The PDK used here is ASAP7 with modified .lib files: the timing, capacitance and power values were changed, while the .lef, .gds and wire RC files are unchanged. All results below are for the modified .lib, and differ from what the original PDK gives.

<file path="src/rtl/mult_frame_ctrl.sv">
// Frame controller: assembles 9-byte UART command frames (A, B, opcode), runs one multiply and
// streams the 64-bit product back. Define MULT_FRAME_CHECKSUM_EN to append an XOR checksum byte.
module mult_frame_ctrl #(
    parameter int unsigned BYTE_TIMEOUT = 4320,
    parameter int unsigned MULT_TIMEOUT = 1024
) (
    input  logic        CLK_IN,
    input  logic        resetIn,
    input  logic [7:0]  rx_data,
    input  logic        rx_valid,
    output logic [7:0]  tx_data,
    output logic        tx_start,
    input  logic        tx_busy,
    output logic [31:0] mult_a,
    output logic [31:0] mult_b,
    output logic        mult_signed,
    output logic        mult_start,
    input  logic        mult_done,
    input  logic [63:0] mult_result,
    output logic        RECEIVED_OUT,
    output logic        frame_err,
    output logic        overrun,
    output logic        busy
);

    localparam int unsigned TimerMax = (BYTE_TIMEOUT > MULT_TIMEOUT) ? BYTE_TIMEOUT : MULT_TIMEOUT;
    localparam int unsigned TimerW   = $clog2(TimerMax + 1);

    typedef enum logic [2:0] {
        StIdle,
        StCollect,
        StDecode,
        StLaunch,
        StWait,
        StSend,
`ifdef MULT_FRAME_CHECKSUM_EN
        StChk,
`endif
        StErrSend
    } state_e;

    state_e            state_q, state_d;
    logic [71:0]       frame_q, frame_d;
    logic [3:0]        count_q, count_d;
    logic [TimerW-1:0] timer_q, timer_d;
    logic [63:0]       result_q, result_d;
    logic [2:0]        idx_q, idx_d;
    logic [31:0]       a_q, a_d, b_q, b_d;
    logic              signed_q, signed_d;
    logic              received_q, received_d;
    logic              err_q, err_d;
    logic              overrun_q, overrun_d;
    logic              start_q, start_d;
    logic              tx_hold_q;
    logic              tx_ready;
    logic              tx_go;
    logic [7:0]        tx_byte;

`ifdef MULT_FRAME_CHECKSUM_EN
    logic [7:0] csum;
    always_comb begin
        csum = 8'h00;
        for (int i = 0; i < 8; i++) csum = csum ^ result_q[i*8 +: 8];
    end
`endif

    // The transmitter raises tx_busy one cycle late, so the cycle after an issue is blind.
    assign tx_ready = !tx_hold_q && !tx_busy;

    always_comb begin
        state_d    = state_q;
        frame_d    = frame_q;
        count_d    = count_q;
        timer_d    = timer_q;
        result_d   = result_q;
        idx_d      = idx_q;
        a_d        = a_q;
        b_d        = b_q;
        signed_d   = signed_q;
        received_d = 1'b0;
        err_d      = 1'b0;
        start_d    = 1'b0;
        tx_go      = 1'b0;
        tx_byte    = 8'h00;
        overrun_d  = rx_valid && (state_q != StIdle) && (state_q != StCollect);

        unique case (state_q)
            StIdle: begin
                timer_d = '0;
                if (rx_valid) begin
                    frame_d[7:0] = rx_data;
                    count_d      = 4'd1;
                    state_d      = StCollect;
                end
            end
            StCollect: begin
                if (rx_valid) begin
                    frame_d[{count_q, 3'b000} +: 8] = rx_data;
                    count_d = count_q + 4'd1;
                    timer_d = '0;
                    if (count_q == 4'd8) begin
                        received_d = 1'b1;
                        state_d    = StDecode;
                    end
                end else if (timer_q == TimerW'(BYTE_TIMEOUT)) begin
                    err_d   = 1'b1;
                    count_d = 4'd0;
                    timer_d = '0;
                    state_d = StIdle;
                end else begin
                    timer_d = timer_q + TimerW'(1);
                end
            end
            StDecode: begin
                count_d = 4'd0;
                idx_d   = 3'd0;
                if (frame_q[71:65] == 7'd0) begin
                    a_d      = frame_q[31:0];
                    b_d      = frame_q[63:32];
                    signed_d = frame_q[64];
                    start_d  = 1'b1;
                    state_d  = StLaunch;
                end else begin
                    err_d   = 1'b1;
                    state_d = StErrSend;
                end
            end
            StLaunch: begin
                timer_d = '0;
                state_d = StWait;
            end
            StWait: begin
                if (mult_done) begin
                    result_d = mult_result;
                    idx_d    = 3'd0;
                    state_d  = StSend;
                end else if (timer_q == TimerW'(MULT_TIMEOUT)) begin
                    err_d   = 1'b1;
                    idx_d   = 3'd0;
                    state_d = StErrSend;
                end else begin
                    timer_d = timer_q + TimerW'(1);
                end
            end
            StSend: begin
                tx_byte = result_q[{idx_q, 3'b000} +: 8];
                if (tx_ready) begin
                    tx_go = 1'b1;
                    idx_d = idx_q + 3'd1;
                    if (idx_q == 3'd7) begin
`ifdef MULT_FRAME_CHECKSUM_EN
                        state_d = StChk;
`else
                        state_d = StIdle;
`endif
                    end
                end
            end
`ifdef MULT_FRAME_CHECKSUM_EN
            StChk: begin
                tx_byte = csum;
                if (tx_ready) begin
                    tx_go   = 1'b1;
                    state_d = StIdle;
                end
            end
`endif
            StErrSend: begin
                tx_byte = 8'hEE;
                if (tx_ready) begin
                    tx_go = 1'b1;
`ifdef MULT_FRAME_CHECKSUM_EN
                    idx_d = idx_q + 3'd1;
                    if (idx_q == 3'd1) state_d = StIdle;
`else
                    state_d = StIdle;
`endif
                end
            end
            default: state_d = StIdle;
        endcase
    end

    always_ff @(posedge CLK_IN or negedge resetIn) begin
        if (!resetIn) begin
            state_q    <= StIdle;
            frame_q    <= '0;
            count_q    <= '0;
            timer_q    <= '0;
            result_q   <= '0;
            idx_q      <= '0;
            a_q        <= '0;
            b_q        <= '0;
            signed_q   <= 1'b0;
            received_q <= 1'b0;
            err_q      <= 1'b0;
            overrun_q  <= 1'b0;
            start_q    <= 1'b0;
            tx_hold_q  <= 1'b0;
        end else begin
            state_q    <= state_d;
            frame_q    <= frame_d;
            count_q    <= count_d;
            timer_q    <= timer_d;
            result_q   <= result_d;
            idx_q      <= idx_d;
            a_q        <= a_d;
            b_q        <= b_d;
            signed_q   <= signed_d;
            received_q <= received_d;
            err_q      <= err_d;
            overrun_q  <= overrun_d;
            start_q    <= start_d;
            tx_hold_q  <= tx_go;
        end
    end

    assign tx_start     = tx_go;
    assign tx_data      = tx_go ? tx_byte : 8'h00;
    assign mult_a       = a_q;
    assign mult_b       = b_q;
    assign mult_signed  = signed_q;
    assign mult_start   = start_q;
    assign RECEIVED_OUT = received_q;
    assign frame_err    = err_q;
    assign overrun      = overrun_q;
    assign busy         = (state_q != StIdle);

endmodule

</file>
<file path="config.mk">
export PLATFORM = asap7
export DESIGN_NAME = mult_frame_ctrl
export DESIGN_NICKNAME = d
export VERILOG_FILES = /design/src/rtl/mult_frame_ctrl.sv
export SDC_FILE = /design/constraint.sdc
export NUM_CORES = 1
export LEC_CHECK = 0
export ABC_CLOCK_PERIOD_IN_PS = 470
export BUFFER_PORTS_ARGS = -buffer_cell BUFx2_ASAP7_75t_R
export CAP_MARGIN = 20
export CORE_ASPECT_RATIO = 1.2
export CORE_UTILIZATION = 40
export CORNER = TC
export CTS_CLUSTER_SIZE = 20
export DETAILED_ROUTE_END_ITERATION = 6
export PLACE_DENSITY = 0.56
export SLEW_MARGIN = 10
export SYNTH_ARGS = -nofsm -noshare
export SYNTH_HDL_FRONTEND = slang
export SYNTH_SLANG_ARGS = --single-unit
export TC_NLDM_LIB_FILES = /design/modified/asap7sc7p5t_AO_RVT_TT_nldm_211120.lib /design/modified/asap7sc7p5t_INVBUF_RVT_TT_nldm_220122.lib /design/modified/asap7sc7p5t_OA_RVT_TT_nldm_211120.lib /design/modified/asap7sc7p5t_SIMPLE_RVT_TT_nldm_211120.lib /design/modified/asap7sc7p5t_SEQ_RVT_TT_nldm_220123.lib
</file>
<file path="constraint.sdc">
# times in ps, capacitances in fF
create_clock -name CLK_IN -period 470 [get_ports CLK_IN]
set_clock_uncertainty 10 [all_clocks]
set_input_delay 23.5 -clock CLK_IN [delete_from_list [all_inputs] [get_ports CLK_IN]]
set_output_delay 23.5 -clock CLK_IN [all_outputs]
set_load 5 [all_outputs]
</file>
<file path="asap7_excerpts/config.mk">
# Excerpt of asap7/config.mk
# A value set with ?= is a default, which the design's own settings replace.
export DONT_USE_CELLS          = *x1p*_ASAP7* *xp*_ASAP7*
export DONT_USE_CELLS          += SDF* ICG*
export IO_PLACER_H             ?= M4
export IO_PLACER_V             ?= M5
export PLACE_DENSITY ?= 0.60
export MIN_ROUTING_LAYER       ?= M2
export MIN_CLK_ROUTING_LAYER   ?= M4
export MAX_ROUTING_LAYER       ?= M7
</file>
<file path="asap7_excerpts/tech.lef">
# Excerpt of asap7/lef/asap7_tech_1x_201209.lef
LAYER M2
  TYPE ROUTING ;
  DIRECTION HORIZONTAL ;
  WIDTH 0.018 ;
  PITCH 0.045 0.036 ;
END M2
LAYER M3
  TYPE ROUTING ;
  DIRECTION VERTICAL ;
  PITCH 0.036 ;
  WIDTH 0.018 ;
END M3
LAYER M4
  TYPE ROUTING ;
  DIRECTION HORIZONTAL ;
  PITCH 0.048 ;
  WIDTH 0.024 ;
END M4
LAYER M5
  TYPE ROUTING ;
  DIRECTION VERTICAL ;
  PITCH 0.048 ;
  WIDTH 0.024 ;
END M5
LAYER M6
  TYPE ROUTING ;
  DIRECTION HORIZONTAL ;
  PITCH 0.064 ;
  WIDTH 0.032 ;
END M6
LAYER M7
  TYPE ROUTING ;
  DIRECTION VERTICAL ;
  PITCH 0.064 ;
  WIDTH 0.032 ;
  TYPE ROUTING ;
  DIRECTION VERTICAL ;
END M7
# Excerpt of asap7/lef/asap7sc7p5t_28_R_1x_220121a.lef
SITE asap7sc7p5t
  CLASS CORE ;
  SIZE 0.054 BY 0.270 ;
END asap7sc7p5t
</file>
<file path="asap7_excerpts/setRC.tcl">
# Excerpt of asap7/setRC.tcl
# kohm/um and fF/um, for estimates until the routed wires are extracted.
set_layer_rc -layer M2 -resistance 4.62311E-02 -capacitance 1.84542E-01
set_layer_rc -layer M3 -resistance 3.63251E-02 -capacitance 1.53955E-01
set_layer_rc -layer M4 -resistance 2.03083E-02 -capacitance 1.89434E-01
set_layer_rc -layer M5 -resistance 1.93005E-02 -capacitance 1.71593E-01
set_layer_rc -layer M6 -resistance 1.18619E-02 -capacitance 1.76146E-01
set_layer_rc -layer M7 -resistance 1.25311E-02 -capacitance 1.47030E-01
set_wire_rc -signal -resistance 3.23151E-02 -capacitance 1.73323E-01
set_wire_rc -clock -resistance 5.13971E-02 -capacitance 1.44549E-01
</file>
<file path="asap7_excerpts/modified/cells.lib">
/* modified .lib (not the original values) */
/* Excerpt of the modified library that the flow read. Cells: for some kinds of gate, the type with
   the most total area after synthesis of run 1. Some cells of the worst setup path after synthesis
   of run 1 are included. Delay tables are given for some arcs of that path, cut to the rows and
   columns near its slews and loads. The other tables are samples, cut to their first index points.
   All files have the units and conditions of the first. Other cells, attributes and tables are
   omitted. */
/* /design/modified/asap7sc7p5t_AO_RVT_TT_nldm_211120.lib (modified) */
library (asap7sc7p5t_AO_RVT_TT_nldm_211120) {
  delay_model : table_lookup;
  capacitive_load_unit (1,ff);
  leakage_power_unit : "1pW";
  time_unit : "1ps";
  voltage_unit : "1V";
  nom_voltage : 0.7;
  lu_table_template (delay_template_7x7_x1) {
    variable_1 : input_net_transition;
    variable_2 : total_output_net_capacitance;
  }
  cell (AO21x1_ASAP7_75t_R) {
    area : 0.08748;
    leakage_power () {
      value : 93.4264;
    }
    pin (Y) {
      direction : output;
      function : "(A1 * A2) + (B)";
    }
    pin (A1) {
      direction : input;
      capacitance : 0.628308;
      rise_capacitance : 0.628308;
      fall_capacitance : 0.618651;
    }
    pin (A2) {
      direction : input;
      capacitance : 0.644123;
      rise_capacitance : 0.644123;
      fall_capacitance : 0.643659;
    }
    pin (B) {
      direction : input;
      capacitance : 0.644933;
      rise_capacitance : 0.637896;
      fall_capacitance : 0.644933;
    }
  }
  cell (AO21x2_ASAP7_75t_R) {
    area : 0.10206;
    pin (Y) {
      direction : output;
      function : "(A1 * A2) + (B)";
      timing () {
        related_pin : "A2";
        timing_sense : positive_unate;
        timing_type : combinational;
        cell_rise (delay_template_7x7_x1) {
          index_1 ("20, 40");
          index_2 ("1.44, 2.88, 5.76");
          values ( \
            "20.3973, 23.4433, 28.6395", \
            "24.7882, 27.8303, 33.0631" \
          );
        }
      }
    }
    pin (A1) {
      direction : input;
      capacitance : 0.628663;
      rise_capacitance : 0.628663;
      fall_capacitance : 0.620106;
    }
    pin (A2) {
      direction : input;
      capacitance : 0.646134;
      rise_capacitance : 0.646134;
      fall_capacitance : 0.64568;
    }
    pin (B) {
      direction : input;
      capacitance : 0.646864;
      rise_capacitance : 0.638683;
      fall_capacitance : 0.646864;
    }
  }
}
/* /design/modified/asap7sc7p5t_INVBUF_RVT_TT_nldm_220122.lib (modified) */
library (asap7sc7p5t_INVBUF_RVT_TT_nldm_211120) {
  lu_table_template (delay_template_7x7_x1) {
    variable_1 : input_net_transition;
    variable_2 : total_output_net_capacitance;
  }
  cell (BUFx2_ASAP7_75t_R) {
    area : 0.0729;
    leakage_power () {
      value : 68.213;
    }
    pin (Y) {
      direction : output;
      function : "A";
    }
    pin (A) {
      direction : input;
      capacitance : 0.753333;
      rise_capacitance : 0.753333;
      fall_capacitance : 0.753264;
    }
  }
  cell (BUFx6f_ASAP7_75t_R) {
    area : 0.1458;
    pin (Y) {
      direction : output;
      function : "A";
      timing () {
        related_pin : "A";
        timing_sense : positive_unate;
        timing_type : combinational;
        cell_rise (delay_template_7x7_x1) {
          index_1 ("5, 10, 20, 40");
          index_2 ("5.76, 11.52");
          values ( \
            "13.3461, 16.6631", \
            "14.6924, 18.0141", \
            "17.2631, 20.571", \
            "21.2087, 24.553" \
          );
        }
      }
    }
    pin (A) {
      direction : input;
      capacitance : 1.69605;
      rise_capacitance : 1.69438;
      fall_capacitance : 1.69605;
    }
  }
  cell (INVx1_ASAP7_75t_R) {
    area : 0.04374;
    leakage_power () {
      value : 33.2532;
    }
    pin (Y) {
      direction : output;
      function : "!A";
      timing () {
        related_pin : "A";
        timing_sense : negative_unate;
        timing_type : combinational;
        cell_rise (delay_template_7x7_x1) {
          index_1 ("5, 10");
          index_2 ("0.72, 1.44, 2.88");
          values ( \
            "3.45357, 4.92063, 7.78775", \
            "4.34968, 5.80795, 8.65645" \
          );
        }
      }
    }
    pin (A) {
      direction : input;
      capacitance : 0.855501;
      rise_capacitance : 0.855501;
      fall_capacitance : 0.855113;
    }
  }
}
/* /design/modified/asap7sc7p5t_OA_RVT_TT_nldm_211120.lib (modified) */
library (asap7sc7p5t_OA_RVT_TT_nldm_211120) {
  lu_table_template (delay_template_7x7_x1) {
    variable_1 : input_net_transition;
    variable_2 : total_output_net_capacitance;
  }
  power_lut_template (power_template_7x7_x1) {
    variable_1 : input_transition_time;
    variable_2 : total_output_net_capacitance;
  }
  cell (OA21x2_ASAP7_75t_R) {
    area : 0.10206;
    leakage_power () {
      value : 94.2457;
    }
    pin (Y) {
      direction : output;
      function : "(A1 * B) + (A2 * B)";
      timing () {
        related_pin : "A1";
        timing_sense : positive_unate;
        timing_type : combinational;
        cell_rise (delay_template_7x7_x1) {
          index_1 ("5, 10");
          index_2 ("1.44, 2.88");
          values ( \
            "10.3071, 12.1092", \
            "11.0503, 12.8512" \
          );
        }
      }
      internal_power () {
        related_pin : "B";
        when : "(!A1 * A2)";
        rise_power (power_template_7x7_x1) {
          index_1 ("5, 10, 20");
          index_2 ("1.44, 2.88, 5.76");
          values ( \
            "0.152752, 0.160134, 0.167623", \
            "0.149496, 0.156655, 0.164336", \
            "0.145816, 0.14913, 0.157472" \
          );
        }
      }
    }
    pin (A1) {
      direction : input;
      capacitance : 0.63234;
      rise_capacitance : 0.623745;
      fall_capacitance : 0.63234;
    }
    pin (A2) {
      direction : input;
      capacitance : 0.666776;
      rise_capacitance : 0.665673;
      fall_capacitance : 0.666776;
    }
    pin (B) {
      direction : input;
      capacitance : 0.652826;
      rise_capacitance : 0.652826;
      fall_capacitance : 0.644227;
    }
  }
}
/* /design/modified/asap7sc7p5t_SIMPLE_RVT_TT_nldm_211120.lib (modified) */
library (asap7sc7p5t_SIMPLE_RVT_TT_nldm_211120) {
  lu_table_template (delay_template_7x7_x1) {
    variable_1 : input_net_transition;
    variable_2 : total_output_net_capacitance;
  }
  power_lut_template (power_template_7x7_x1) {
    variable_1 : input_transition_time;
    variable_2 : total_output_net_capacitance;
  }
  cell (AND2x2_ASAP7_75t_R) {
    area : 0.08748;
    leakage_power () {
      value : 154.28;
    }
    pin (Y) {
      direction : output;
      function : "(A * B)";
    }
    pin (A) {
      direction : input;
      capacitance : 0.686323;
      rise_capacitance : 0.686323;
      fall_capacitance : 0.667546;
    }
    pin (B) {
      direction : input;
      capacitance : 0.747377;
      rise_capacitance : 0.746955;
      fall_capacitance : 0.747377;
    }
  }
  cell (AND5x2_ASAP7_75t_R) {
    area : 0.2916;
    pin (Y) {
      direction : output;
      function : "(A * B * C * D * E)";
      timing () {
        related_pin : "E";
        timing_sense : positive_unate;
        timing_type : combinational;
        cell_rise (delay_template_7x7_x1) {
          index_1 ("10, 20");
          index_2 ("5.76, 11.52, 23.04");
          values ( \
            "47.2599, 59.4659, 81.56", \
            "49.0192, 61.226, 83.3261" \
          );
        }
      }
    }
    pin (A) {
      direction : input;
      capacitance : 1.41633;
      rise_capacitance : 1.40802;
      fall_capacitance : 1.41633;
    }
    pin (B) {
      direction : input;
      capacitance : 1.34754;
      rise_capacitance : 1.34754;
      fall_capacitance : 1.29906;
    }
    pin (C) {
      direction : input;
      capacitance : 1.3885;
      rise_capacitance : 1.3885;
      fall_capacitance : 1.33909;
    }
    pin (D) {
      direction : input;
      capacitance : 1.34562;
      rise_capacitance : 1.34562;
      fall_capacitance : 1.28749;
    }
    pin (E) {
      direction : input;
      capacitance : 1.32761;
      rise_capacitance : 1.32761;
      fall_capacitance : 1.27175;
    }
  }
  cell (NAND2x1_ASAP7_75t_R) {
    area : 0.08748;
    leakage_power () {
      value : 62.9525;
    }
    pin (Y) {
      direction : output;
      function : "(!A) + (!B)";
      timing () {
        related_pin : "A";
        timing_sense : negative_unate;
        timing_type : combinational;
        cell_rise (delay_template_7x7_x1) {
          index_1 ("5, 10");
          index_2 ("0.72, 1.44");
          values ( \
            "7.36774, 9.47232", \
            "8.58567, 10.7593" \
          );
        }
      }
      internal_power () {
        related_pin : "B";
        rise_power (power_template_7x7_x1) {
          index_1 ("5, 10");
          index_2 ("0.72, 1.44");
          values ( \
            "0.124093, 0.129029", \
            "0.119211, 0.123078" \
          );
        }
      }
    }
    pin (A) {
      direction : input;
      capacitance : 1.21793;
      rise_capacitance : 1.21793;
      fall_capacitance : 1.17338;
    }
    pin (B) {
      direction : input;
      capacitance : 1.21811;
      rise_capacitance : 1.21628;
      fall_capacitance : 1.21811;
    }
  }
  cell (NOR2x1_ASAP7_75t_R) {
    area : 0.08748;
    leakage_power () {
      value : 47.5964;
    }
    pin (Y) {
      direction : output;
      function : "(!A * !B)";
      timing () {
        related_pin : "A";
        timing_sense : negative_unate;
        timing_type : combinational;
        cell_rise (delay_template_7x7_x1) {
          index_1 ("5, 10");
          index_2 ("0.72, 1.44, 2.88");
          values ( \
            "5.03291, 6.55435, 9.55161", \
            "5.84828, 7.38173, 10.3946" \
          );
        }
      }
    }
    pin (A) {
      direction : input;
      capacitance : 1.17159;
      rise_capacitance : 1.12758;
      fall_capacitance : 1.17159;
    }
    pin (B) {
      direction : input;
      capacitance : 1.1901;
      rise_capacitance : 1.1901;
      fall_capacitance : 1.18721;
    }
  }
  cell (OR3x1_ASAP7_75t_R) {
    area : 0.08748;
    leakage_power () {
      value : 75.0777;
    }
    pin (Y) {
      direction : output;
      function : "(A) + (B) + (C)";
    }
    pin (A) {
      direction : input;
      capacitance : 0.65066;
      rise_capacitance : 0.65066;
      fall_capacitance : 0.648353;
    }
    pin (B) {
      direction : input;
      capacitance : 0.608368;
      rise_capacitance : 0.595917;
      fall_capacitance : 0.608368;
    }
    pin (C) {
      direction : input;
      capacitance : 0.608683;
      rise_capacitance : 0.59507;
      fall_capacitance : 0.608683;
    }
  }
  cell (OR3x2_ASAP7_75t_R) {
    area : 0.10206;
    pin (Y) {
      direction : output;
      function : "(A) + (B) + (C)";
      timing () {
        related_pin : "C";
        timing_sense : positive_unate;
        timing_type : combinational;
        cell_rise (delay_template_7x7_x1) {
          index_1 ("10, 20, 40");
          index_2 ("1.44, 2.88");
          values ( \
            "10.7025, 12.6346", \
            "12.6979, 14.6142", \
            "15.8925, 17.8404" \
          );
        }
      }
    }
    pin (A) {
      direction : input;
      capacitance : 0.650606;
      rise_capacitance : 0.650606;
      fall_capacitance : 0.649789;
    }
    pin (B) {
      direction : input;
      capacitance : 0.606223;
      rise_capacitance : 0.593715;
      fall_capacitance : 0.606223;
    }
    pin (C) {
      direction : input;
      capacitance : 0.638517;
      rise_capacitance : 0.625785;
      fall_capacitance : 0.638517;
    }
  }
  cell (TIEHIx1_ASAP7_75t_R) {
    area : 0.04374;
    leakage_power () {
      value : 0.692698;
    }
    pin (H) {
      direction : output;
      function : "1";
    }
  }
  cell (XOR2x2_ASAP7_75t_R) {
    area : 0.16038;
    leakage_power () {
      value : 220.151;
    }
    pin (Y) {
      direction : output;
      function : "(A * !B) + (!A * B)";
      timing () {
        related_pin : "A";
        timing_sense : positive_unate;
        timing_type : combinational;
        when : "!B";
        cell_rise (delay_template_7x7_x1) {
          index_1 ("5, 10, 20");
          index_2 ("1.44, 2.88");
          values ( \
            "16.1261, 18.861", \
            "16.9706, 19.7037", \
            "18.5365, 21.2568" \
          );
        }
      }
    }
    pin (A) {
      direction : input;
      capacitance : 1.2063;
      rise_capacitance : 1.09928;
      fall_capacitance : 1.2063;
    }
    pin (B) {
      direction : input;
      capacitance : 1.27336;
      rise_capacitance : 1.27336;
      fall_capacitance : 1.26328;
    }
  }
}
/* /design/modified/asap7sc7p5t_SEQ_RVT_TT_nldm_220123.lib (modified) */
library (asap7sc7p5t_SEQ_RVT_TT_nldm_220123) {
  lu_table_template (delay_template_7x7) {
    variable_1 : input_net_transition;
    variable_2 : total_output_net_capacitance;
  }
  power_lut_template (passive_power_template_7x1) {
    variable_1 : input_transition_time;
  }
  cell (DFFASRHQNx1_ASAP7_75t_R) {
    area : 0.37908;
    leakage_power () {
      value : 268.356;
    }
    pin (QN) {
      direction : output;
      function : "IQN";
      timing () {
        related_pin : "CLK";
        timing_sense : non_unate;
        timing_type : rising_edge;
        cell_rise (delay_template_7x7) {
          index_1 ("5, 10, 20");
          index_2 ("2.88, 5.76, 11.52");
          values ( \
            "53.9513, 65.6602, 85.8112", \
            "55.3862, 67.0959, 87.2471", \
            "58.1779, 69.8835, 90.0517" \
          );
        }
      }
    }
    pin (CLK) {
      direction : input;
      capacitance : 0.624914;
      rise_capacitance : 0.624914;
      fall_capacitance : 0.62248;
      internal_power () {
        when : "(!D * !RESETN * !SETN * !QN)";
        rise_power (passive_power_template_7x1) {
          index_1 ("5, 10, 20");
          values ( \
            "0.168219, 0.166388, 0.163314" \
          );
        }
      }
    }
    pin (D) {
      direction : input;
      capacitance : 0.758267;
      rise_capacitance : 0.758267;
      fall_capacitance : 0.754319;
    }
    pin (RESETN) {
      direction : input;
      capacitance : 0.998717;
      rise_capacitance : 0.998717;
      fall_capacitance : 0.995387;
    }
    pin (SETN) {
      direction : input;
      capacitance : 1.45726;
      rise_capacitance : 1.45427;
      fall_capacitance : 1.45726;
    }
    ff (IQN,IQNN) {
      clear : "!SETN";
      clocked_on : "CLK";
      next_state : "!D";
      preset : "!RESETN";
    }
  }
}
</file>
The following results are with the modified .lib, not the original.
# The excerpt's cells in the synthesized netlist of run 1

Instances and area:

| cell                          | number | area of all instances (µm²) |
|---|---|---|
| DFFASRHQNx1                   | 229    | 86.809 |
| NAND2x1                       | 142    | 12.422 |
| OA21x2                        | 108    | 11.022 |
| AO21x1                        | 122    | 10.673 |
| NOR2x1                        | 97     | 8.486 |
| INVx1                         | 130    | 5.686 |
| BUFx2                         | 62     | 4.520 |
| OR3x1                         | 32     | 2.799 |
| AND2x2                        | 26     | 2.274 |
| AND5x2                        | 3      | 0.875 |
| BUFx6f                        | 3      | 0.437 |
| XOR2x2                        | 2      | 0.321 |
| AO21x2                        | 2      | 0.204 |
| OR3x2                         | 1      | 0.102 |
| TIEHIx1                       | 1      | 0.044 |
| types not in the excerpt (18) | 117    | 12.583 |
| total                         | 1,077  | 159.257 |

# Slew, load and delay along the worst setup path after synthesis of run 1

Ideal clock, no wire load.

Path type: reg2reg
Clock arrival at the launching flip-flop: 0.0 ps

Arcs:

| cell        | pins      | edge in and out | input slew (ps) | load capacitance (fF) | cell delay (ps) | output arrival (ps) |
|---|---|---|---|---|---|---|
| DFFASRHQNx1 | CLK to QN | rise to rise    | 0.0             | 5.88                  | 64.6            | 64.6 |
| AND4x1      | A to Y    | rise to rise    | 53.3            | 1.33                  | 38.4            | 103.0 |
| AND5x2      | E to Y    | rise to rise    | 19.3            | 4.05                  | 45.3            | 148.3 |
| AO21x2      | A2 to Y   | rise to rise    | 26.5            | 1.69                  | 22.4            | 170.7 |
| BUFx6f      | A to Y    | rise to rise    | 11.0            | 7.46                  | 15.9            | 186.6 |
| AO21x2      | A1 to Y   | rise to rise    | 11.9            | 1.69                  | 18.4            | 205.0 |
| BUFx6f      | A to Y    | rise to rise    | 10.9            | 6.35                  | 15.3            | 220.3 |
| OR3x2       | C to Y    | rise to rise    | 10.6            | 0.78                  | 9.9             | 230.2 |
| AND3x2      | B to Y    | rise to rise    | 4.8             | 0.76                  | 24.1            | 254.3 |

Arrival: 254.3 ps
Required time: 443.4 ps
Path slack: 189.1 ps

The following results are with the modified .lib, not the original.
==> results.yml, run 1 <==
global_route:
  globalRouteTotalUtil_pct: 8.892
  grt_pass1_vias: 10760
  largest_net_degree_at_the_start_of_global_routing: 128
  overflow: 0
  grt_first_pass_wirelength_um: 5571
worst_setup_path:
  timing.critical_path.arrival_ps: 397
  endpoint_kind: "flip-flop"
  reg2reg_depth: 7
  critical_path.startpoint: "state_q[2]"
  r2r_setup_slack_ps: 113
  crit_path_class: "reg2reg"
  critical_path.reg2reg.startpoint: "state_q[2]"
  crit_fanout: 94
  crit_path_end: "result_q[6]"
  cp.required_ps: 511
  startpoint_type: "flip-flop"
  r2r_end: "result_q[6]"
finish:
  finish.net_count: 1789
  final_cell_mix: "BUFx2 (447), DFFASRHQNx1 (229), TIEHIx1 (229)"
  fin_util_pct: 53.01
  drive_above_1_share_pct: 38.52
  layout.cells.most_common: "BUFx2"
  growth_of_design_area_from_synthesis_to_finish_pct: 30.46
  final_cell_count_no_fill: 1871
  n_antenna_cell: 0
sta:
  grt_setup_unrepaired: "false"
  report.final.hold_viol_count: 0
  max_slew.worst_pin.slew_ps: 242.7
  fin_crit_sh_pct: 75.91
  max_clock_freq_mhz: 2803
  relSlewSlack_pct: 24.17
  timing_max_transition_violations_final: 0
  period_needed_ps: 356.8
  report.final.setup_viol: 0
  final.setup.tns_ps: 0
  timing.final.ws_setup_ps: 113.2
drt:
  wirelength_um: 3581
  drt_drc_violations_left: 0
  route.detailed.vias_per_inst: 6.216
  drtIter0Drc: 320
  postRouteAntennaNets: 0
  route.vias.total: 11630
  routedWlPerCell_um: 1.914
  number_of_iterations_in_the_first_detailed_routing_pass: 4
hold_path:
  hold_class: "in2reg"
cts:
  clock_tree.htree_level_count: 1
  clkLatencyLatePin_ps: 69
  clock_path_buffers: 3
  cts_post_setup_buffers_inserted: 0
  clock_sink_count: 229
  cts_tree: "done"
  cts_root_buf: "BUFx8"
  cts_made_buffers: 15
  cts.reportedPaths.clkPinSlew_ps: 15
  cts_hold_buf: 293
synth:
  syn_avg_cell_area_um2: 0.1479
  cell_types_occupying_the_most_area_after_synthesis: "DFFASRHQNx1 (55%), NAND2x1 (7.8%), OA21x2 (6.9%)"
  ys_ff_latch: 229
  synth_top_area_share_pct: 54.51
  post_synth_num_cell_types: 33
  synthesis.instances: 1077
  synth_area_um2: 159.3
  ys_warn_count: 1
  synth_largest_area_cell: "DFFASRHQNx1"
  dominantRegCellSynth: "DFFASRHQNx1"
  synth_async_sr_flop_share_pct: 100.0
  synth_sequential_area_ratio_pct: 54.51
placement:
  globalplace.congestion: 0.5434
  pre_cts_ws_ps: 129.0
  hpwl_um: 2284
  dp_cells: 1560
  port-buffer-count: 155
power_and_ir_drop:
  p_int_mw: 0.8737
  p_seq_share_pct: 34.0
  power.switching_mw: 0.8600
  max-vdd-ir-drop_mv: 3.541
  pwr-share-comb_pct: 44.7
  finalPower_mw: 1.734
  clockPowerShare_pct: 21.3
  power.static_leakage_nw: 104.0
  power.density_cell_area_nw_per_um2: 8345
  sw_frac_of_total_pct: 49.60
floorplan:
  top_level_ports: 156
  floorplan_core_area_um2: 391.9
  floorplan.initialDensity_pct: 40.64
  floorplan.rows: 80
  die_height_um: 23.86
  die_w_um: 20.21
  design.die.area_um2: 482.2
run_status:
  status: "finished clean"
run:
  timing.max_cap.violations: 0
==> final cells by class <==
cell class                 count  area, um2
inverter                     130      5.686
tap                          160      4.666
timing repair buffer         458      34.39
fill                        2036      184.1
tie                          229      10.02
sequential                   229      86.81
clock inverter                 1     0.3208
multi-input combinational    649      61.50
clock buffer                  15      4.374
==> worst max-delay path, stage by stage, from the launching register on <==
cell and delay, ps:
DFFASRHQNx1 78, INVx1 22, AND2x2 26, AND3x1 32, BUFx10 24, BUFx24 33, AO21x1 32, BUFx2 15
==> Yosys cell counts (2+ instances only) <==
cell type,instances
AND2x2,26
AND3x1,26
AND4x1,11
AND5x2,3
AO21x1,122
AO21x2,2
AO22x1,3
AOI21x1,7
BUFx2,62
BUFx3,3
BUFx6f,3
DFFASRHQNx1,229
INVx1,130
NAND2x1,142
NOR2x1,97
OA211x2,36
OA21x2,108
OAI21x1,9
OR2x2,3
OR3x1,32
OR4x1,8
OR5x1,3
XOR2x2,2
==> how the worst min path moves through the flow <==
stage	start	to	slack, ps	cells after the start
floorplan	resetIn	RECEIVED_OUT	-4	0
global placement	resetIn	mult_a[23]	16	1
detailed placement	resetIn	mult_a[22]	16	1
CTS	tx_busy	tx_hold_q	1	5
global route	mult_result[11]	result_q[11]	1	5
finish	mult_result[21]	result_q[21]	3	5
==> flip-flops by register name, summed over array words and instances (netlist names) <==
name and cells:
state_q 3, frame_err 1, idx_q 3, tx_hold_q 1
frame_q 72, timer_q 13, mult_start 1, count_q 4
mult_signed 1, overrun 1, mult_a 32, result_q 64
RECEIVED_OUT 1, mult_b 32
==> power by group through the flow <==
stage / clock (mW) / combinational (mW) / sequential, mW
2_1_floorplan: 0 / 0.600 / 0.562
3_3_place_gp: 0 / 0.658 / 0.594
3_5_place_dp: 0 / 0.660 / 0.595
4_1_cts: 0.377 / 0.767 / 0.590
5_1_grt: 0.392 / 0.818 / 0.600
6_report: 0.369 / 0.776 / 0.589
==> cell families (layout without fill, tap and decap cells) <==
| group | count (synthesis) | after routing | synth area share, % |
|---|---|---|---|
| AO/OA/AOI/OAI | 289 | 289 | 17.97 |
| XOR/XNOR | 3 | 3 | 0.3113 |
| buffers and inverters | 198 | 604 | 6.848 |
| other | 1 | 229 | 0.02746 |
| AND/OR/NAND/NOR | 357 | 357 | 20.33 |
| flip-flops | 229 | 229 | 54.51 |
==> layer usage <==
layer | part of all wire, % | global-route usage, % | vias up | wire [um]
M1 | - | - | 4522 | -
M2 | 36 | 19.07 | 6504 | 1305
M3 | 54 | 20.17 | 514 | 1916
M4 | 7.1 | 1.894 | 89 | 256
M5 | 2.8 | 1.934 | 2 | 100
M6 | 0.056 | 0 | 0 | 2
M7 | 0 | 0 | - | 0
==> through the flow <==
stage,instance area [um2],hold slack (ps)
3_3_place_gp,181.1,16.28
4_1_cts,207.3,1.101
3_5_place_dp,181.1,15.90
6_report,207.8,3.372
2_1_floorplan,169.2,-4.065
5_1_grt,207.8,1.050
No activity file was read; power rests on OpenSTA's default activity.
==> inputs of run 2 (changes only) <==
--- a/config.mk
+++ b/config.mk
@@ -5,7 +5,8 @@
 export SDC_FILE = /design/constraint.sdc
 export NUM_CORES = 1
 export LEC_CHECK = 0
-export ABC_CLOCK_PERIOD_IN_PS = 470
+export ABC_AREA = 1
+export ABC_CLOCK_PERIOD_IN_PS = 355
 export BUFFER_PORTS_ARGS = -buffer_cell BUFx2_ASAP7_75t_R
 export CAP_MARGIN = 20
 export CORE_ASPECT_RATIO = 1.2
==> constraint.sdc (replaced) <==
# times in ps, capacitances in fF
create_clock -name CLK_IN -period 355 [get_ports CLK_IN]
set_clock_uncertainty 10 [all_clocks]
set_input_delay 17.75 -clock CLK_IN [delete_from_list [all_inputs] [get_ports CLK_IN]]
set_output_delay 17.75 -clock CLK_IN [all_outputs]
set_load 5 [all_outputs]
The following results are with the modified .lib, not the original.
==> run 2 against run 1 <==
  * The run now ends with hold timing unresolved
  * Worst hold slack got worse by 3.7 ps
  * Sequential power rose by 23%
  * Register-to-register slack got worse by 60 ps
  * Count of clock-buffer cells in the layout unchanged
  * Non-clock buffer count rose by 22
  * First-iteration DRC count shrank 23%
  * Largest power group unchanged
==> results.yml, run 2 <==
run_status:
  status: "finished, violations left"
  failed_checks: "hold timing"
floorplan:
  top_level_ports: 156
  die_height_um: 25.16
  floorplan_core_area_um2: 441.2
  die_w_um: 21.30
  design.die.area_um2: 536.1
  floorplan.initialDensity_pct: 40.54
  floorplan.rows: 85
placement:
  instance_area_at_placement_um2: 200.0
  dp_cells: 1769
  port-buffer-count: 155
  globalplace.congestion: 0.5502
  hpwl_um: 2646
drt:
  drtIter0Drc: 246
  routedWlPerCell_um: 1.850
  route.vias.total: 12720
  number_of_iterations_in_the_first_detailed_routing_pass: 4
  postRouteAntennaNets: 0
  wirelength_um: 3864
  route.detailed.vias_per_inst: 6.089
  drt_drc_violations_left: 0
worst_setup_path:
  slowest_stage: "DFFASRHQNx1"
  cp_common_cell: "OA21x2"
  cp_top_family: "buffers and inverters"
  timing.critical_path.arrival_ps: 278
  crit_path_class: "reg2out"
  startpoint_type: "flip-flop"
  buffering_stage_count_on_the_worst_path_with_inverters_included: 3
  crit_fanout: 23
  timing.critical_path.cells: "BUFx3 > NOR2x1 > INVx1 > OA21x2 > OA21x2 > OA21x2 > NOR2x1 > OA21x2 > BUFx2"
  critical_path.reg2reg.startpoint: "state_q[0]"
  endpoint_kind: "output pin"
  critical_path.startpoint: "idx_q[0]"
  worst_path_largest_cell_delay_ps: 52
  cp.required_ps: 327
sta:
  final.setup.tns_ps: 0
  timing_max_transition_violations_final: 0
  max_slew.worst_pin.slew_ps: 263.0
  period_needed_ps: 305.9
  relSlewSlack_pct: 17.80
  grt_setup_unrepaired: "false"
  report.final.hold_viol_count: 1
  fin_crit_sh_pct: 86.18
  max_clock_freq_mhz: 3269
  fin_worst_hold_slack_ps: -0.3383
  report.final.setup_viol: 0
finish:
  growth_of_design_area_from_synthesis_to_finish_pct: 26.84
  largest_registers: "frame_q x72, result_q x64"
  finalInstanceArea_um2: 226.9
  final_cell_count_no_fill: 2089
  final_cell_mix: "BUFx2 (458), DFFASRHQNx1 (229), TIEHIx1 (229)"
  drive_above_1_share_pct: 34.91
  finish.net_count: 1997
  largest-register: "frame_q"
  layout.cells.most_common: "BUFx2"
  fin_util_pct: 51.42
  n_antenna_cell: 0
  largest_register_ff_count: 72
global_route:
  globalRouteTotalUtil_pct: 8.799
  largest_net_degree_at_the_start_of_global_routing: 103
  overflow: 0
  grt_first_pass_wirelength_um: 6198
  grt_pass1_vias: 12050
cts:
  cts_root_buf: "BUFx8"
  cts.reportedPaths.clkPinSlew_ps: 14
  clkLatencyLatePin_ps: 69
  clock_sink_count: 229
  clock_path_buffers: 3
  clock_tree.htree_level_count: 1
  post_cts_resized: 0
  cts_made_buffers: 15
  cts_tree: "done"
power_and_ir_drop:
  power.static_leakage_nw: 110.6
  power.density_cell_area_nw_per_um2: 11090
  max-vdd-ir-drop_mv: 3.914
synth:
  synthesis.instances: 1262
  dominantRegCellSynth: "DFFASRHQNx1"
  ys_ff_latch: 229
  synth_area_um2: 178.9
  synth_sequential_area_ratio_pct: 48.53
  ys_warn_count: 1
  synth_top_cells_by_count: "DFFASRHQNx1 (229), INVx1 (206), OAI21x1 (153)"
  synth_async_sr_flop_share_pct: 100.0
  cell_types_occupying_the_most_area_after_synthesis: "DFFASRHQNx1 (49%), OAI21x1 (10%), NOR2x1 (7.2%)"
  synth_top_area_share_pct: 48.53
  yosysMostFrequentCell: "DFFASRHQNx1"
  syn_avg_cell_area_um2: 0.1417
  post_synth_num_cell_types: 34
  synth_largest_area_cell: "DFFASRHQNx1"
run:
  timing.max_cap.violations: 0
hold_path:
  hold_class: "in2async"
[run 2: cell count changes after synthesis, moves of 13 or more]
| cell | change |
|---|---|
| BUFx3 | +22 |
| NOR2x1 | +51 |
| INVx1 | +76 |
| OR5x1 | +13 |
| OAI21x1 | +144 |
| OA211x2 | -34 |
| AND3x1 | -24 |
| AO21x1 | -23 |
| NAND2x1 | -25 |
| BUFx2 | -39 |
[run 2: routing by layer]
layer  vias to the layer above  track usage (%)  wire (um)
M1                        5064                -          -
M2                        7039            19.49       1443
M3                         532            19.59       2070
M4                          85            1.985        272
M5                           0            1.494         77
M6                           0                0          0
M7                           -                0          0
[run 2: area by class of cell]
class,instances,area [um2]
clock inverters,1,0.3208
tie cells,229,10.02
fillers,2315,214.3
clock buffers,15,4.374
repair buffers,480,35.66
inverters,219,9.885
multi-input cells,746,74.85
flip-flops and latches,229,86.81
well taps,170,4.957
[run 2: metrics by stage]
| stage | total power [mW] | setup WS, ps |
|---|---|---|
| 2_1_floorplan | 1.757 | 135.5 |
| 3_5_place_dp | 1.884 | 79.09 |
| 3_3_place_gp | 1.877 | 84.27 |
| 6_report | 2.516 | 49.07 |
| 5_1_grt | 2.629 | 36.64 |
| 4_1_cts | 2.528 | 46.38 |
[run 2: cells by family (layout without fill, tap and decap cells)]
group	count (synthesis)	in the layout	share of synthesized area, %
xor gates and xnor gates	6	6	0.5380
buffers and inverters	286	715	9.594
DFF	229	229	48.53
and+or+nand+nor	359	359	18.81
AOI/OAI and AO/OA	381	381	22.51
other	1	229	0.02445
[run 2: path summary, 6_finish.rpt]
path | to | slack, ps | cells past startpoint
setup / recovery | tx_data[2] | 49 | 9
hold / removal | mult_a[9] | -0.3 | 5
setup reg to reg | result_q[62] | 53 | 7
hold reg to reg | mult_a[11] | 39 | 2
max in group asynchronous | frame_q[34] | 173 | 6
min in group CLK_IN | frame_q[55] | 3 | 6
[run 2: report_power, final]
part	internal (mW)	switching (mW)	leakage [nW]
registers	0.539	0.186	33.4
clock network	0.157	0.329	3.56
logic	0.438	0.866	73.6
[run 2: worst min-delay path, delay by kind of cell]
| family | cells | cell delay (ps) |
|---|---|---|
| buffers and inverters | 5 | 87 |
[run 2: what timing repair did]
action	4_1_cts	5_1_grt
hold endpoints to repair	367	0
hold buffers	304	0
setup buffers	0	0
==> inputs of run 3 (changes only) <==
--- a/config.mk
+++ b/config.mk
@@ -7,14 +7,13 @@
 export LEC_CHECK = 0
 export ABC_AREA = 1
 export ABC_CLOCK_PERIOD_IN_PS = 355
-export BUFFER_PORTS_ARGS = -buffer_cell BUFx2_ASAP7_75t_R
-export CAP_MARGIN = 20
 export CORE_ASPECT_RATIO = 1.2
 export CORE_UTILIZATION = 40
 export CORNER = TC
 export CTS_CLUSTER_SIZE = 20
 export DETAILED_ROUTE_END_ITERATION = 6
-export PLACE_DENSITY = 0.56
+export DONT_BUFFER_PORTS = 1
+export PLACE_DENSITY = 0.53
 export SLEW_MARGIN = 10
 export SYNTH_ARGS = -nofsm -noshare
 export SYNTH_HDL_FRONTEND = slang
==> constraint.sdc (replaced) <==
# times in ps, capacitances in fF
create_clock -name CLK_IN -period 355 [get_ports CLK_IN]
set_clock_uncertainty 10 [all_clocks]
set_input_delay 35.5 -clock CLK_IN [delete_from_list [all_inputs] [get_ports CLK_IN]]
set_output_delay 35.5 -clock CLK_IN [all_outputs]
set_load 5 [all_outputs]
The following results are with the modified .lib, not the original.
==> run 3 against run 2 <==
  * The run now ends clean
  * Cell count fell by 7.0%
  * Via count fell by 3.4%
  * Design area down 4.2%
  * Critical path type unchanged
  * Total power shrank 0.37%
  * Worst hold slack better by 3.9 ps
  * Routed wire length increased by 0.44%
  * Setup slack worse by 10 ps
  * Highest routed layer unchanged
  * Clock power grew 0.8%
  * Critical endpoint is now tx_data[6]
  * Register-to-register slack barely moved
  * Fmax is 3.2% lower
  * Sequential cell count is the same
==> results.yml, run 3 (same netlist as run 2, synthesis figures left out) <==
global_route:
  largest_net_degree_at_the_start_of_global_routing: 230
  globalRouteTotalUtil_pct: 8.813
  overflow: 0
  grt_pass1_vias: 11560
  grt_first_pass_wirelength_um: 6167
drt:
  routedWlPerCell_um: 1.997
  postRouteAntennaNets: 0
  route.vias.total: 12290
  route.detailed.vias_per_inst: 6.325
  drt_drc_violations_left: 0
  drtIter0Drc: 158
  number_of_iterations_in_the_first_detailed_routing_pass: 4
  wirelength_um: 3881
finish:
  finish.net_count: 1850
  layout.cells.most_common: "BUFx2"
  largest_register_ff_count: 72
  fill_cells: 2282
  multiInputGateArea_um2: 74.85
  drive_above_1_share_pct: 29.55
  regArea_um2: 86.81
  largest-register: "frame_q"
  final_cell_count_no_fill: 1943
  largest_registers: "frame_q x72, result_q x64"
  growth_of_design_area_from_synthesis_to_finish_pct: 21.51
  final_cell_mix: "BUFx2 (312), DFFASRHQNx1 (229), TIEHIx1 (229)"
  n_antenna_cell: 0
cts:
  cts_root_buf: "BUFx8"
  cts.reportedPaths.clkPinSlew_ps: 18
  clkLatencyLatePin_ps: 70
  cts_tree: "done"
  clock_sink_count: 229
  clock_tree.htree_level_count: 1
  clock_path_buffers: 3
  cts_made_buffers: 15
floorplan:
  die_height_um: 25.16
  floorplan_core_area_um2: 441.2
  floorplan.rows: 85
  design.die.area_um2: 536.1
  top_level_ports: 156
  floorplan.initialDensity_pct: 40.54
  die_w_um: 21.30
sta:
  timing_max_transition_violations_final: 0
  report.final.setup_viol: 0
  grt_setup_unrepaired: "false"
  report.final.hold_viol_count: 0
  final.setup.tns_ps: 0
  max_clock_freq_mhz: 3166
  fin_crit_sh_pct: 88.99
  period_needed_ps: 315.9
  relSlewSlack_pct: 38.51
  max_slew.worst_pin.slew_ps: 196.8
placement:
  port-buffer-count: 0
  globalplace.congestion: 0.5575
  hpwl_um: 2587
  dp_cells: 1611
worst_setup_path:
  startpoint_type: "flip-flop"
  cp.required_ps: 310
  crit_path_class: "reg2out"
  critical_path.reg2reg.startpoint: "state_q[0]"
  crit_fanout: 15
  reg2reg_depth: 7
  timing.critical_path.arrival_ps: 270
  r2r_setup_slack_ps: 53
  endpoint_kind: "output pin"
  r2r_end: "result_q[40]"
hold_path:
  min_delay_path_depth: 6
  hold_class: "in2reg"
  holdCritStartpoint: "rx_valid"
  worst_case_hold_path_end_point: "state_q[2]"
run:
  timing.max_cap.violations: 0
power_and_ir_drop:
  power.density_cell_area_nw_per_um2: 11530
  power.static_leakage_nw: 104.2
  max-vdd-ir-drop_mv: 4.051
run_status:
  status: "finished clean"
==> run 3: cell type report <==
class,count,share of cell area (%)
Timing Repair Buffer,333,11.97
Tie cell,229,4.609
Sequential cell,229,39.94
Clock buffer,16,2.046
Multi-Input combinational cell,746,34.44
Clock inverter,1,0.1610
Tap cell,170,2.281
Inverter,219,4.548
==> run 3: power by group <==
part | internal (mW) | switching [mW]
Sequential | 0.538 | 0.194
Clock | 0.159 | 0.332
Combinational | 0.427 | 0.856
==> run 3: critical path, stage by stage, from the launching register on <==
cell	delay (ps)
DFFASRHQNx1	68
BUFx3	32
INVx1	35
AO21x1	25
OAI22x1	7
OAI21x1	7
NOR2x1	6
OA21x2	16
==> run 3: worst max path at each step <==
stage,from,to,cells past startpoint
floorplan,state_q[1],frame_q[40],10
global placement,state_q[0],mult_a[11],8
detailed placement,state_q[0],mult_a[2],8
CTS,idx_q[1],tx_data[6],7
global route,idx_q[1],tx_data[6],7
finish,idx_q[1],tx_data[6],7
==> run 3: timing repair <==
item	4_1_cts	5_1_grt
hold endpoints to repair	392	19
setup endpoints to repair	0	0
setup buffers	0	0
hold buffers	307	5
==> run 3: metal layers <==
layer | GRT usage [%] | wire [um] | share of wire (%) | up-vias
M7 | 0 | 0 | 0 | -
M4 | 2.115 | 281 | 7.2 | 94
M2 | 18.65 | 1380 | 36 | 6893
M5 | 1.769 | 105 | 2.7 | 0
M6 | 0 | 0 | 0 | 0
M1 | - | - | - | 4771
M3 | 20.03 | 2113 | 54 | 531
==> run 3: through the flow <==
step           hold slack, ps  power (mW)  util [%]  worst slack [ps]  instance area, um2
3_5_place_dp            19.11       1.838     42.70             81.18               188.4
3_3_place_gp            21.22       1.835     42.70             87.36               188.4
2_1_floorplan           7.935       1.757         -             135.5               188.8
4_1_cts               0.03916       2.511     48.88             33.49               215.7
6_report                3.536       2.506     49.26             39.10               217.3
5_1_grt                 3.062       2.619     49.26             28.34               217.3
